## config.mk

```make
export PLATFORM = asap7
export DESIGN_NAME = sync_fifo
export DESIGN_NICKNAME = d
export VERILOG_FILES = /design/src/rtl/sync_fifo_pkg.sv /design/src/rtl/sync_fifo_mem.sv /design/src/rtl/sync_fifo.sv
export SDC_FILE = /design/constraint.sdc
export NUM_CORES = 1
export LEC_CHECK = 0
export BUFFER_PORTS_ARGS = -buffer_cell BUFx2_ASAP7_75t_R
export CAP_MARGIN = 30
export CORE_MARGIN = 2
export CORE_UTILIZATION = 55
export CORNER = TC
export CTS_CLUSTER_DIAMETER = 15
export DETAILED_ROUTE_END_ITERATION = 7
export MAX_ROUTING_LAYER = M5
export PLACE_DENSITY = 0.7
export SYNTH_ARGS = -nofsm -noshare
export SYNTH_HDL_FRONTEND = slang
export SYNTH_HIERARCHICAL = 1
export SYNTH_MINIMUM_KEEP_SIZE = 0
export SYNTH_SLANG_ARGS = --single-unit
export TNS_END_PERCENT = 10
```

## constraint.sdc

```tcl
# times in ps, capacitances in fF
create_clock -name clk -period 580 [get_ports clk]
set_input_delay 58 -clock clk [delete_from_list [all_inputs] [get_ports clk]]
set_output_delay 58 -clock clk [all_outputs]
set_load 5 [all_outputs]
```

## src/rtl/sync_fifo_pkg.sv

```systemverilog
// Shared types and helpers for the sync_fifo family.
package sync_fifo_pkg;

    // Read-side presentation mode of the FIFO.
    typedef enum logic {
        REGISTERED   = 1'b0,
        FALL_THROUGH = 1'b1
    } fwft_mode_e;

    // The fill count must represent 0..DEPTH inclusive, so it needs one bit more than the pointers.
    function automatic int count_width(input int addr_width);
        return addr_width + 1;
    endfunction

endpackage

```

## src/rtl/sync_fifo_mem.sv

```systemverilog
// Storage array for sync_fifo: one synchronous write port and one asynchronous read port.
module sync_fifo_mem #(
    parameter int DATA_WIDTH = 8,
    parameter int ADDR_WIDTH = 4
) (
    input  logic                  clk,
    input  logic                  wr_en,
    input  logic [ADDR_WIDTH-1:0] wr_addr,
    input  logic [DATA_WIDTH-1:0] wr_data,
    input  logic [ADDR_WIDTH-1:0] rd_addr,
    output logic [DATA_WIDTH-1:0] rd_data
);

    localparam int DEPTH = 1 << ADDR_WIDTH;

    logic [DATA_WIDTH-1:0] mem [DEPTH];

    // Write the addressed entry on an accepted write.
    // NOTE: the array has no reset; clearing it would prevent RAM inference, and stale data is never visible because the pointers and count are reset.
    always_ff @(posedge clk) begin
        if (wr_en) begin
            mem[wr_addr] <= wr_data;
        end
    end

    assign rd_data = mem[rd_addr];

endmodule

```

## src/rtl/sync_fifo.sv

```systemverilog
// Single-clock FIFO with fill count, threshold flags, sticky error flags and selectable FWFT read mode.
module sync_fifo
    import sync_fifo_pkg::*;
#(
    parameter int DATA_WIDTH    = 8,
    parameter int ADDR_WIDTH    = 4,
    parameter int AFULL_THRESH  = (1 << ADDR_WIDTH) - 4,
    parameter int AEMPTY_THRESH = 2,
    parameter int FWFT          = 0
) (
    input  logic                               clk,
    input  logic                               rst_n,
    input  logic                               wr_en,
    input  logic [DATA_WIDTH-1:0]              data_in,
    input  logic                               rd_en,
    output logic [DATA_WIDTH-1:0]              data_out,
    output logic                               rd_valid,
    output logic                               full,
    output logic                               empty,
    output logic                               almost_full,
    output logic                               almost_empty,
    output logic [count_width(ADDR_WIDTH)-1:0] count,
    input  logic                               clr_err,
    output logic                               overflow,
    output logic                               underflow
);

    localparam int         DEPTH = 1 << ADDR_WIDTH;
    localparam int         CW    = count_width(ADDR_WIDTH);
    localparam fwft_mode_e MODE  = (FWFT != 0) ? FALL_THROUGH : REGISTERED;

    localparam logic [CW-1:0] DEPTH_C  = CW'(DEPTH);
    localparam logic [CW-1:0] AFULL_C  = CW'(AFULL_THRESH);
    localparam logic [CW-1:0] AEMPTY_C = CW'(AEMPTY_THRESH);

    // Reject illegal configurations at elaboration.
    if (ADDR_WIDTH < 1) begin : g_bad_addr_width
        $error("sync_fifo: ADDR_WIDTH must be at least 1");
    end
    if (AFULL_THRESH < 1 || AFULL_THRESH > DEPTH) begin : g_bad_afull
        $error("sync_fifo: AFULL_THRESH must lie in 1..DEPTH");
    end
    if (AEMPTY_THRESH < 0 || AEMPTY_THRESH > DEPTH - 1) begin : g_bad_aempty
        $error("sync_fifo: AEMPTY_THRESH must lie in 0..DEPTH-1");
    end

    logic [ADDR_WIDTH-1:0] wr_ptr;
    logic [ADDR_WIDTH-1:0] rd_ptr;
    logic [CW-1:0]         count_next;
    logic [DATA_WIDTH-1:0] mem_rdata;
    logic                  wr_ok;
    logic                  rd_ok;
    logic                  mem_we;

    // Acceptance is decided on the pre-edge flags; nothing is accepted while reset is asserted.
    assign wr_ok  = wr_en & ~full;
    assign rd_ok  = rd_en & ~empty;
    assign mem_we = wr_ok & rst_n;

    sync_fifo_mem #(
        .DATA_WIDTH (DATA_WIDTH),
        .ADDR_WIDTH (ADDR_WIDTH)
    ) u_mem (
        .clk     (clk),
        .wr_en   (mem_we),
        .wr_addr (wr_ptr),
        .wr_data (data_in),
        .rd_addr (rd_ptr),
        .rd_data (mem_rdata)
    );

    // Next fill level: a simultaneous write and read leave the count unchanged.
    always_comb begin
        // NOTE: default assigned first so every path drives count_next and no latch is inferred.
        count_next = count;
        case ({wr_ok, rd_ok})
            2'b10:   count_next = count + 1'b1;
            2'b01:   count_next = count - 1'b1;
            default: count_next = count;
        endcase
    end

    // Pointer and count registers; pointers wrap naturally at DEPTH.
    // NOTE: sequential state uses non-blocking assignments so every register samples pre-edge values.
    always_ff @(posedge clk) begin
        if (!rst_n) begin
            wr_ptr <= '0;
            rd_ptr <= '0;
            count  <= '0;
        end else begin
            if (wr_ok) wr_ptr <= wr_ptr + 1'b1;
            if (rd_ok) rd_ptr <= rd_ptr + 1'b1;
            count <= count_next;
        end
    end

    // Sticky error flags: a new error in the same cycle as clr_err keeps the flag set.
    always_ff @(posedge clk) begin
        if (!rst_n) begin
            overflow  <= 1'b0;
            underflow <= 1'b0;
        end else begin
            if (wr_en && full)  overflow <= 1'b1;
            else if (clr_err)   overflow <= 1'b0;
            if (rd_en && empty) underflow <= 1'b1;
            else if (clr_err)   underflow <= 1'b0;
        end
    end

    assign full         = (count == DEPTH_C);
    assign empty        = (count == '0);
    assign almost_full  = (count >= AFULL_C);
    assign almost_empty = (count <= AEMPTY_C);

    if (MODE == REGISTERED) begin : g_registered
        logic [DATA_WIDTH-1:0] data_q;
        logic                  valid_q;

        // Registered read: data is presented for one cycle after an accepted read, then held.
        always_ff @(posedge clk) begin
            if (!rst_n) begin
                data_q  <= '0;
                valid_q <= 1'b0;
            end else begin
                valid_q <= rd_ok;
                if (rd_ok) data_q <= mem_rdata;
            end
        end

        assign data_out = data_q;
        assign rd_valid = valid_q;
    end else begin : g_fall_through
        assign data_out = mem_rdata;
        assign rd_valid = ~empty;
    end

endmodule

```

---- Yosys cells after proc, flatten, opt, wreduce, memory -nomap -nowiden ----
Memories as Yosys holds them, arrays and structs flattened. A register that Yosys moved wholly into a read port is not among the register bits.
Cells that the tools add are included.
W data, S select, Z words.
word-level totals
  word-level logic and storage cells ...... 34
  bits of input ports ..................... 13
  RAM bits ................................ 128
  flip-flop bits (word level) ............. 16
  memories ................................ 1
memories
  memory     depth  width  rd ports  clocked after memory_dff  wr ports  RTL line             text
  u_mem.mem  16     8      1         1                         1         sync_fifo_mem.sv:16  logic [DATA_WIDTH-1:0] mem [DEPTH];
cells by class
  bitwise gates (word level) .............. 5
  reduce and logical (&&, ||, !) cells .... 7
  equal/unequal tests ..................... 3
  $lt $le $gt $ge ......................... 2
  add/subtract/negate cells ............... 4
  muxes and demuxes ....................... 6
operators by type and width
  cell                   number
  $pmux W5 S2            1
  $add A4 B1 Y4 const B  2
  $reduce_bool A2 Y1     3
  $add A5 B1 Y5 const B  1
  $eq A5 B5 Y1 const B   1
  $ge A5 B4 Y1 const B   1
  $le A5 B2 Y1 const B   1
  $logic_not A5 Y1       1
  $mux W1                5
  $sub A5 B1 Y5 const B  1
  $and A1 B1 Y1          3
  $eq A2 B1 Y1 const B   1
  $eq A2 B2 Y1 const B   1
  $logic_and A1 B1 Y1    2
  $not A1 Y1             2
  $logic_not A1 Y1       1

---- Longest topological paths before layout ----
Gate-level depths: netlist of run 1.
  depth in word-level cells ............... 6
  depth in mapped cells ................... 13
  mapped depth without buffers ............ 11

---- By module ----
The synthesis of run 1 kept the hierarchy.
by module, submodules not included
  module         cells an instance  sequential area each (µm²)  times used  area an instance (µm²)
  sync_fifo_mem  694                37.325                      1           90.454
  sync_fifo      137                6.998                       1           17.788

---- Worst setup path before layout of run 1 ----
Ideal clock, no wire load.
  path type ............................... register to register
  from .................................... reg count[0]
  to ...................................... reg count[3]
  buffers on the path ..................... 2
  arrival ................................. 417.5 ps
  cell stages (with the launch flop) ...... 14
  clock period less this slack ............ 434.6 ps
  slack ................................... 145.4 ps
  library setup time ...................... 17.2 ps
  path through ............................ DFFHQNx1 > AND4x2 > BUFx6f > AOI21x1 > BUFx2 > AND2x2 > FAx1 > INVx1 > FAx1 > NAND2x1 > OA221x2 > AO31x2 > XNOR2x2 > AND2x2
on the way
  longest elaborated chain between the ends .. 5
  elaborated cells on any way between the ends .. 12
ends and longest elaborated chain
  element                                                   RTL line                            text
  start, declared                                           sync_fifo.sv:22                     output logic [count_width(ADDR_WIDTH)-1:0] count,
  start signal, assigned                                    sync_fifo.sv:93                     count <= count_next;
  $eq A5 B5 Y1 / $logic_not A5 Y1 (equally long branches)   sync_fifo.sv:110, sync_fifo.sv:111
  $not A1 Y1 (on tied branches)                             sync_fifo.sv:56, sync_fifo.sv:57
  $and A1 B1 Y1 (on tied branches)                          sync_fifo.sv:56, sync_fifo.sv:57
  $eq A2 B1 Y1 / $eq A2 B2 Y1 (equally long branches)       sync_fifo.sv:76                     case ({wr_ok, rd_ok})
  $pmux W5 S2 / $reduce_bool A2 Y1 (equally long branches)  -
Parallel ways exist; a longest one is shown, timed or not.
A chain may end at the register's enable or synchronous reset.

---- Worst setup path after layout of run 1 ----
Same ends and word-level chain as after synthesis.

==> results of run 1 <==
## kinds of logic after synthesis
| logic type | synth area share |
|---|---|
| XOR/XNOR | 0.0106 |
| adder cells (fa/ha/maj) | 0.00377 |
| flip-flops | 0.409 |
| AO/OA/AOI/OAI | 0.238 |
| AND/OR/NAND/NOR | 0.221 |
| buffers and inverters | 0.117 |
## sequential cells by signal (all words and copies together), names as in the netlist
signal     count
underflow      1
rd_valid       1
count          5
data_out       8
wr_ptr         4
rd_ptr         4
overflow       1
u_mem/mem    128
## power breakdown
| part | switching (mW) | leakage, nW | internal (mW) |
|---|---|---|---|
| sequential | 0.0378 | 33.0 | 0.402 |
| combinational | 0.191 | 64.8 | 0.183 |
| clock | 0.122 | 7.85 | 0.176 |
## cell usage in the layout, fill, tap and decap left out, types with 2 or more instances in the layout
cell      Yosys  layout
XNOR2x1       2       2
OR2x2        12      12
NOR2x1       33      33
OA21x2       99      99
INVx2         3       3
BUFx2        24      33
INVx3         1      10
OR5x1         6       6
INVx1        94      93
NAND2x1     169     169
DFFHQNx1    152     152
FAx1          2       2
OR4x1         8       8
AND2x2       24      24
OA211x2      76      76
OR3x1         3       3
AO21x1       27      27
OA33x2       16      16
AO21x2       10      10
XNOR2x2       5       5
BUFx10        0      17
BUFx6f       29       2
AND3x1        6       6
BUFx24        0       2
BUFx4f        3       2
AO32x1        2       2
## critical path: cells and delay by family (launching register included)
family / cells / cell delay, ps
and+or+nand+nor: 4 / 147
AOI/OAI and AO/OA: 3 / 105
adders and majority gates: 2 / 73
DFF: 1 / 66
xor gates and xnor gates: 1 / 27
buffers and inverters: 1 / 25
## layout make-up
class | count | area, sq um
clock inverters | 9 | 0.685
inverters | 98 | 4.39
multi-input cells | 510 | 51.2
flip-flops and latches | 152 | 44.3
clock buffers | 23 | 4.75
repair buffers | 35 | 2.71
well taps | 102 | 2.97
fillers | 980 | 80.8
## per-layer routing
| metal | share of wire | wire (um) |
|---|---|---|
| M6 | 0 | 0 |
| M5 | 0.021 | 41 |
| M4 | 0.070 | 136 |
| M2 | 0.43 | 842 |
| M3 | 0.48 | 933 |
| M7 | 0 | 0 |
## worst paths after layout
check	slack (ps)	to	from	cells after the start
min reg2reg	65	u_mem/mem[14][2]$_DFFE_PP_	u_mem/mem[14][2]$_DFFE_PP_	2
max reg2reg	123	count[3]$_SDFFE_PN0P_	count[0]$_SDFFE_PN0P_	11
min	13	underflow$_SDFFE_PN0P_	clr_err	4
max	123	count[3]$_SDFFE_PN0P_	count[0]$_SDFFE_PN0P_	11
## through the flow
| step | hold slack (ps) | total power [mW] | area [sq um] |
|---|---|---|---|
| after detailed placement | 65.3 | 0.823 | 106 |
| final | 12.9 | 1.11 | 111 |
| after global routing | 9.29 | 1.14 | 111 |
| after global placement | 65.5 | 0.819 | 106 |
| after CTS | 13.5 | 1.11 | 111 |
| after floorplan | 63.9 | 0.795 | 108 |
==> impl_metrics.yaml, run 1 <==
status:
  status: "completed"
drt:
  wirelength_mm: 1.95
  first_pass_iters: 5
  routedWlPerCell_um: 2.10
  drt_iter0_markers: 151
  viasPerCell: 7.30
  drc: 0
  route.vias.total: 6779
  final_antenna_net_count: 0
die:
  die-width_um: 18.0
  pin_count: 33
  initial_core_util: 0.564
  die_h_um: 18.0
  dieArea_sq_um: 325
  fp-row-count: 51
  core-area_sq_um: 192
synth:
  ys_top_cells_by_area: "DFFHQNx1, NAND2x1, OA21x2"
  syn-num-nets: 846
  synth_common_cells: "NAND2x1, DFFHQNx1, OA21x2, INVx1, OA211x2"
  postSynthAreaPerCell_sq_um: 0.130
  syn_inst: 831
  synth_cell_type_count: 36
  syn_area_sq_um: 108
  ys_warn_count: 33
  synth_flop_cell: "DFFHQNx1"
  ys_seq_elements: 152
  yosys.area.top_type: "DFFHQNx1"
  synth_async_sr_flop_share: 0
  ys_seq_area_frac: 0.409
  synth_top_area_frac: 0.409
  synthMostInstantiatedCell: "NAND2x1"
clock_tree:
  ctsHoldBuffers: 0
  cts_setup_buffers: 0
  clock-root-buffer: "BUFx4"
  numCtsBuffers: 17
  cts_num_sinks: 152
  cts_resized: 0
  path_clk_slew_ps: 16
  ctsHtreeMaxLevel: 4
  cts_tree: "done"
  ctsLongestPathBuffers: 2
  insertion_delay_ps: 88
final_layout:
  utilization: 0.579
  drive_gt1_frac: 0.386
  syn_to_final_growth_pct: 2.60
  n_antenna_cell: 0
  instances_no_fill: 929
  nets: 829
placement:
  place.gp.congestion: 0.604
  hpwlAfterDp_mm: 1.29
  io_buffers: 32
  placedCellCount: 897
  place_ws_ps: 121
sta:
  rsz0062_at_grt: "false"
  worstMarginPinSlew_ps: 206
  final-max-slew-violation-count: 0
  post-route-min-period_ps: 457
  slew_headroom: 0.357
  hold_violations: 0
  finalWorstSetupSlack_ps: 123
  min_period_over_period: 0.787
  report.final.setup_viol: 0
  skew_ps: 9.26
  fin_tns_setup_ps: 0
  max_freq_mhz: 2190
power:
  p_leak_nw: 106
  pwr_density_cell_mw_per_mm2: 10000
  ir_drop_uv: 3650
setup_path:
  critical_path.slowest_cell: "DFFHQNx1"
  cp.required_ps: 657
  worst-setup-path-type: "reg -> reg"
  cp-start-kind: "flop"
  cp_max_fo: 13
  cp-end-kind: "flop"
  path_cells: "AND4x2, AOI21x1, AND2x2, FAx1, INVx1, FAx1, NAND2x1, OA221x2, AO31x2, XNOR2x2, AND2x2"
  max_stage_delay_ps: 66
  arrival_ps: 533
grt:
  grt_max_degree: 50
  use_m2: 0.178
  busiest_layer: "M2"
  grt_pass1_vias: 6238
  gr-usage-all-layers: 0.0964
  grtUsagem3: 0.145
  gr-usage-m4: 0.0196
  grt_pass1_wl_mm: 3.13
  gr-total-overflow: 0
run:
  drv_cap: 0
min_path:
  worstHoldPathType: "in -> reg"
No activity file was read; power rests on OpenSTA's default activity.
==> inputs of run 2 (changes only) <==
- clock period: 580 -> 450 ps (I/O delays scaled with it)
==> run 2 against run 1 <==
Net effect:
- register-to-register slack worse by 88 ps
- clock power is 51% higher
- sequential share of layout area is 0.65 points lower
- sequential power is 28% higher
- critical path depth stayed put
- flip-flop and latch count stayed put
- count of clock-buffer cells in the layout is 2 higher
- first-iteration DRC count is 2.6% higher
- final cell count is 0.54% higher
- fmax is 10% higher
- critical endpoint unchanged
- non-clock buffer count is 5 higher
==> impl_metrics.yaml, run 2 (synthesis gave the netlist of run 1 again) <==
status:
  status: "completed"
sta:
  rsz0062_at_grt: "false"
  final-max-slew-violation-count: 0
  report.final.setup_viol: 0
  min_period_over_period: 0.920
  whs_ps: 7.73
  max_freq_mhz: 2410
  slew_headroom: 0.336
  skew_ps: 6.62
  post-route-min-period_ps: 414
  fin_tns_setup_ps: 0
  hold_violations: 0
  finalWorstSetupSlack_ps: 35.8
  worstMarginPinSlew_ps: 212
die:
  core-area_sq_um: 192
  die_h_um: 18.0
  initial_core_util: 0.564
  fp-row-count: 51
  die-width_um: 18.0
  dieArea_sq_um: 325
  pin_count: 33
final_layout:
  regMostFlops: "u_mem/mem"
  largest_reg_flops: 128
  n_antenna_cell: 0
  syn_to_final_growth_pct: 4.30
  layout_common_cells: "NAND2x1, DFFHQNx1, OA21x2"
  final_common_cell: "NAND2x1"
  drive_gt1_frac: 0.389
  nets: 834
  fillers: 978
min_path:
  worstHoldPathType: "in -> reg"
  holdCritStartpoint: "data_in[2]"
grt:
  grt_max_degree: 37
  grt_pass1_wl_mm: 3.10
  gr-total-overflow: 0
  grt_pass1_vias: 6149
  gr-usage-all-layers: 0.0962
drt:
  viasPerCell: 7.33
  routedWlPerCell_um: 2.11
  final_antenna_net_count: 0
  drc: 0
  wirelength_mm: 1.97
  first_pass_iters: 4
  drt_iter0_markers: 155
  route.vias.total: 6846
setup_path:
  cp-start-kind: "flop"
  cp-end-kind: "flop"
  rr_startpoint: "count[0]$_SDFFE_PN0P_"
  path_cells: "AND4x2, AOI21x1, AND2x2, FAx1, INVx1, FAx1, NAND2x1, OA221x2, AO31x2, XNOR2x2, AND2x2"
  cp_num_buf_inv: 1
  cp_top_family: "simple AND/OR/NAND/NOR gates"
  crit_start: "count[0]$_SDFFE_PN0P_"
  critical_path.slowest_cell: "DFFHQNx1"
  cp_max_fo: 11
  worst-setup-path-type: "reg -> reg"
  cp.required_ps: 525
  max_stage_delay_ps: 67
  arrival_ps: 489
clock_tree:
  insertion_delay_ps: 86
  ctsLongestPathBuffers: 2
  cts_num_sinks: 152
  cts_resized: 0
  clock-root-buffer: "BUFx4"
  cts_tree: "done"
  path_clk_slew_ps: 17
  ctsHtreeMaxLevel: 4
  numCtsBuffers: 17
run:
  drv_cap: 0
placement:
  io_buffers: 32
  place.gp.congestion: 0.627
  hpwlAfterDp_mm: 1.31
  place_ws_ps: 32.7
power:
  p_leak_nw: 108
  pwr_density_cell_mw_per_mm2: 13300
  ir_drop_uv: 3750
  p_total_mw: 1.51
==> run 2: cell types whose count changed in the layout (fill, tap and decap cells not counted), sizes merged <==
cell     change
BUF          +7
INV          -3
CKINVDC      +1
==> run 2: power breakdown <==
part	leakage (nW)	switching (mW)	total, mW	internal, mW
Sequential	33.0	0.0460	0.564	0.518
Clock	9.79	0.165	0.450	0.284
Combinational	65.7	0.249	0.493	0.244
==> run 2: routing by layer <==
metal | GRT usage | part of all wire | wire length [um]
M2 | 0.177 | 0.42 | 838
M4 | 0.0250 | 0.090 | 177
M6 | - | 0 | 0
M5 | 0.0143 | 0.015 | 30
M7 | - | 0 | 0
M3 | 0.143 | 0.47 | 926
==> run 2: worst paths after layout <==
kind              slack [ps]                         end  depth (start not counted)
setup / recovery          36       count[3]$_SDFFE_PN0P_                         11
setup reg to reg          36       count[3]$_SDFFE_PN0P_                         11
hold / removal             8  u_mem/mem[11][2]$_DFFE_PP_                          2
hold reg to reg           66   u_mem/mem[4][3]$_DFFE_PP_                          2
==> run 2: repair_timing <==
action | CTS | global route
setup buffers | 0 | 0
endpoints found under the hold margin | 2 | 0
hold buffers | 1 | 0
==> run 2: cell type report <==
type | instances | area [sq um] | share of cell area
Clock buffer | 25 | 5.85 | 0.0518
Clock inverter | 7 | 0.889 | 0.00788
Inverter | 98 | 4.39 | 0.0389
Multi-Input combinational cell | 510 | 51.2 | 0.454
Sequential cell | 152 | 44.3 | 0.393
Tap cell | 102 | 2.97 | 0.0263
Timing Repair Buffer | 40 | 3.25 | 0.0288
==> run 2: through the flow <==
step                cells  instance area, sq um   util
floorplan             831                   108      -
global placement      901                   106  0.553
detailed placement    901                   106  0.553
CTS                   934                   113  0.588
global route          934                   113  0.588
finish                934                   113  0.588
==> inputs of run 3 (changes only) <==
- BUFFER_PORTS_ARGS: -buffer_cell BUFx2_ASAP7_75t_R -> -buffer_cell BUFx4_ASAP7_75t_R
==> run 3 against run 2 <==
Net effect:
- count of clock-buffer cells in the layout up 2
- utilization up 0.27 points
- via count down 0.60%
- clock skew down 1.3 ps
- largest power group unchanged
- wire length down 1.4%
==> impl_metrics.yaml, run 3 (synthesis gave the netlist of run 1 again) <==
sta:
  max_freq_mhz: 2400
  slew_headroom: 0.366
  worstMarginPinSlew_ps: 203
  whs_ps: 5.99
  finalWorstSetupSlack_ps: 34.2
  rsz0062_at_grt: "false"
  fin_tns_setup_ps: 0
  hold_violations: 0
  min_period_over_period: 0.924
  skew_ps: 5.34
  final-max-slew-violation-count: 0
  report.final.setup_viol: 0
  post-route-min-period_ps: 416
setup_path:
  cp-end-kind: "flop"
  cp-start-kind: "flop"
  cp.required_ps: 520
  cp_max_fo: 11
  rrSetupSlack_ps: 34
  arrival_ps: 486
  worst-setup-path-type: "reg -> reg"
clock_tree:
  ctsLongestPathBuffers: 2
  cts_resized: 0
  cts_setup_buffers: 0
  numCtsBuffers: 17
  ctsHoldBuffers: 0
  ctsHtreeMaxLevel: 4
  insertion_delay_ps: 85
  cts_num_sinks: 152
  clock-root-buffer: "BUFx4"
  path_clk_slew_ps: 15
  cts_tree: "done"
drt:
  wirelength_mm: 1.95
  drt_iter0_markers: 129
  first_pass_iters: 4
  viasPerCell: 7.27
  drc: 0
  final_antenna_net_count: 0
  routedWlPerCell_um: 2.08
  route.vias.total: 6805
grt:
  busiest_layer: "M2"
  use_m2: 0.173
  grt_pass1_wl_mm: 3.06
  gr-usage-m4: 0.0206
  gr-total-overflow: 0
  grt_max_degree: 41
  grtUsagem3: 0.145
  grt_pass1_vias: 6078
  gr-usage-all-layers: 0.0949
placement:
  hpwlAfterDp_mm: 1.29
  place_ws_ps: 35.6
  io_buffers: 32
  place.gp.congestion: 0.600
min_path:
  worstHoldPathType: "in -> reg"
final_layout:
  nets: 836
  layout_common_cells: "NAND2x1, DFFHQNx1, OA21x2"
  regMostFlops: "u_mem/mem"
  syn_to_final_growth_pct: 4.78
  drive_gt1_frac: 0.391
  largest_reg_flops: 128
  final_common_cell: "NAND2x1"
  n_antenna_cell: 0
power:
  p_leak_nw: 110
  combPwrFrac: 0.340
  p_clk_frac: 0.286
  switching_share: 0.303
  switchingPower_mw: 0.456
  ir_drop_uv: 5030
  p_seq_frac: 0.375
  pwr_density_cell_mw_per_mm2: 13300
  intPower_mw: 1.05
die:
  initial_core_util: 0.564
  die-width_um: 18.0
  fp-row-count: 51
  pin_count: 33
  core-area_sq_um: 192
  die_h_um: 18.0
  dieArea_sq_um: 325
run:
  drv_cap: 0
status:
  status: "completed"
-- run 3: cell count changes in the layout (fill, tap and decap cells not counted), sizes merged --
cell	change
CKINVDC	-1
INV	-1
BUF	+4
-- run 3: per-layer routing --
metal,share of wire,vias up,routed length [um]
M2,0.43,3739,837
M3,0.48,303,935
M4,0.071,35,139
M1,-,2728,-
M7,0,-,0
M6,0,0,0
M5,0.017,0,34
-- run 3: critical path, stage by stage (launching register included) --
cell      delay (ps)
DFFHQNx1          66
AND4x2            60
AOI21x1           18
AND2x2            29
FAx1              28
INVx1             25
FAx1              44
NAND2x1           22
OA221x2           42
AO31x2            21
XNOR2x2           28
AND2x2            19
-- run 3: layout make-up --
type	count	area [sq um]
Fill cell	965	78.4
Timing Repair Buffer	42	4.32
Sequential cell	152	44.3
Tap cell	102	2.97
Multi-Input combinational cell	510	51.2
Clock buffer	27	5.76
Clock inverter	5	0.437
Inverter	98	4.39
-- run 3: path summary, 6_finish.rpt --
path                                                 start                         end  cells after the start
worst max-delay path                 count[0]$_SDFFE_PN0P_       count[3]$_SDFFE_PN0P_                     11
worst min-delay path                                 rst_n      rd_ptr[2]$_SDFFE_PN0P_                      2
worst max register to register       count[0]$_SDFFE_PN0P_       count[3]$_SDFFE_PN0P_                     11
worst min register to register  u_mem/mem[10][3]$_DFFE_PP_  u_mem/mem[10][3]$_DFFE_PP_                      2
-- run 3: power groups by stage --
stage / clock network [mW] / logic (mW) / registers (mW)
3_3_place_gp: 0 / 0.507 / 0.577
2_1_floorplan: 0 / 0.452 / 0.573
6_report: 0.431 / 0.512 / 0.564
4_1_cts: 0.433 / 0.512 / 0.565
3_5_place_dp: 0 / 0.510 / 0.577
5_1_grt: 0.446 / 0.534 / 0.568
-- run 3: through the flow --
stage	std cells	area, sq um	total power [mW]	utilization
2_1_floorplan	831	108	1.02	-
3_3_place_gp	904	107	1.08	0.559
3_5_place_dp	904	107	1.09	0.559
4_1_cts	936	113	1.51	0.591
5_1_grt	936	113	1.55	0.591
6_report	936	113	1.51	0.591
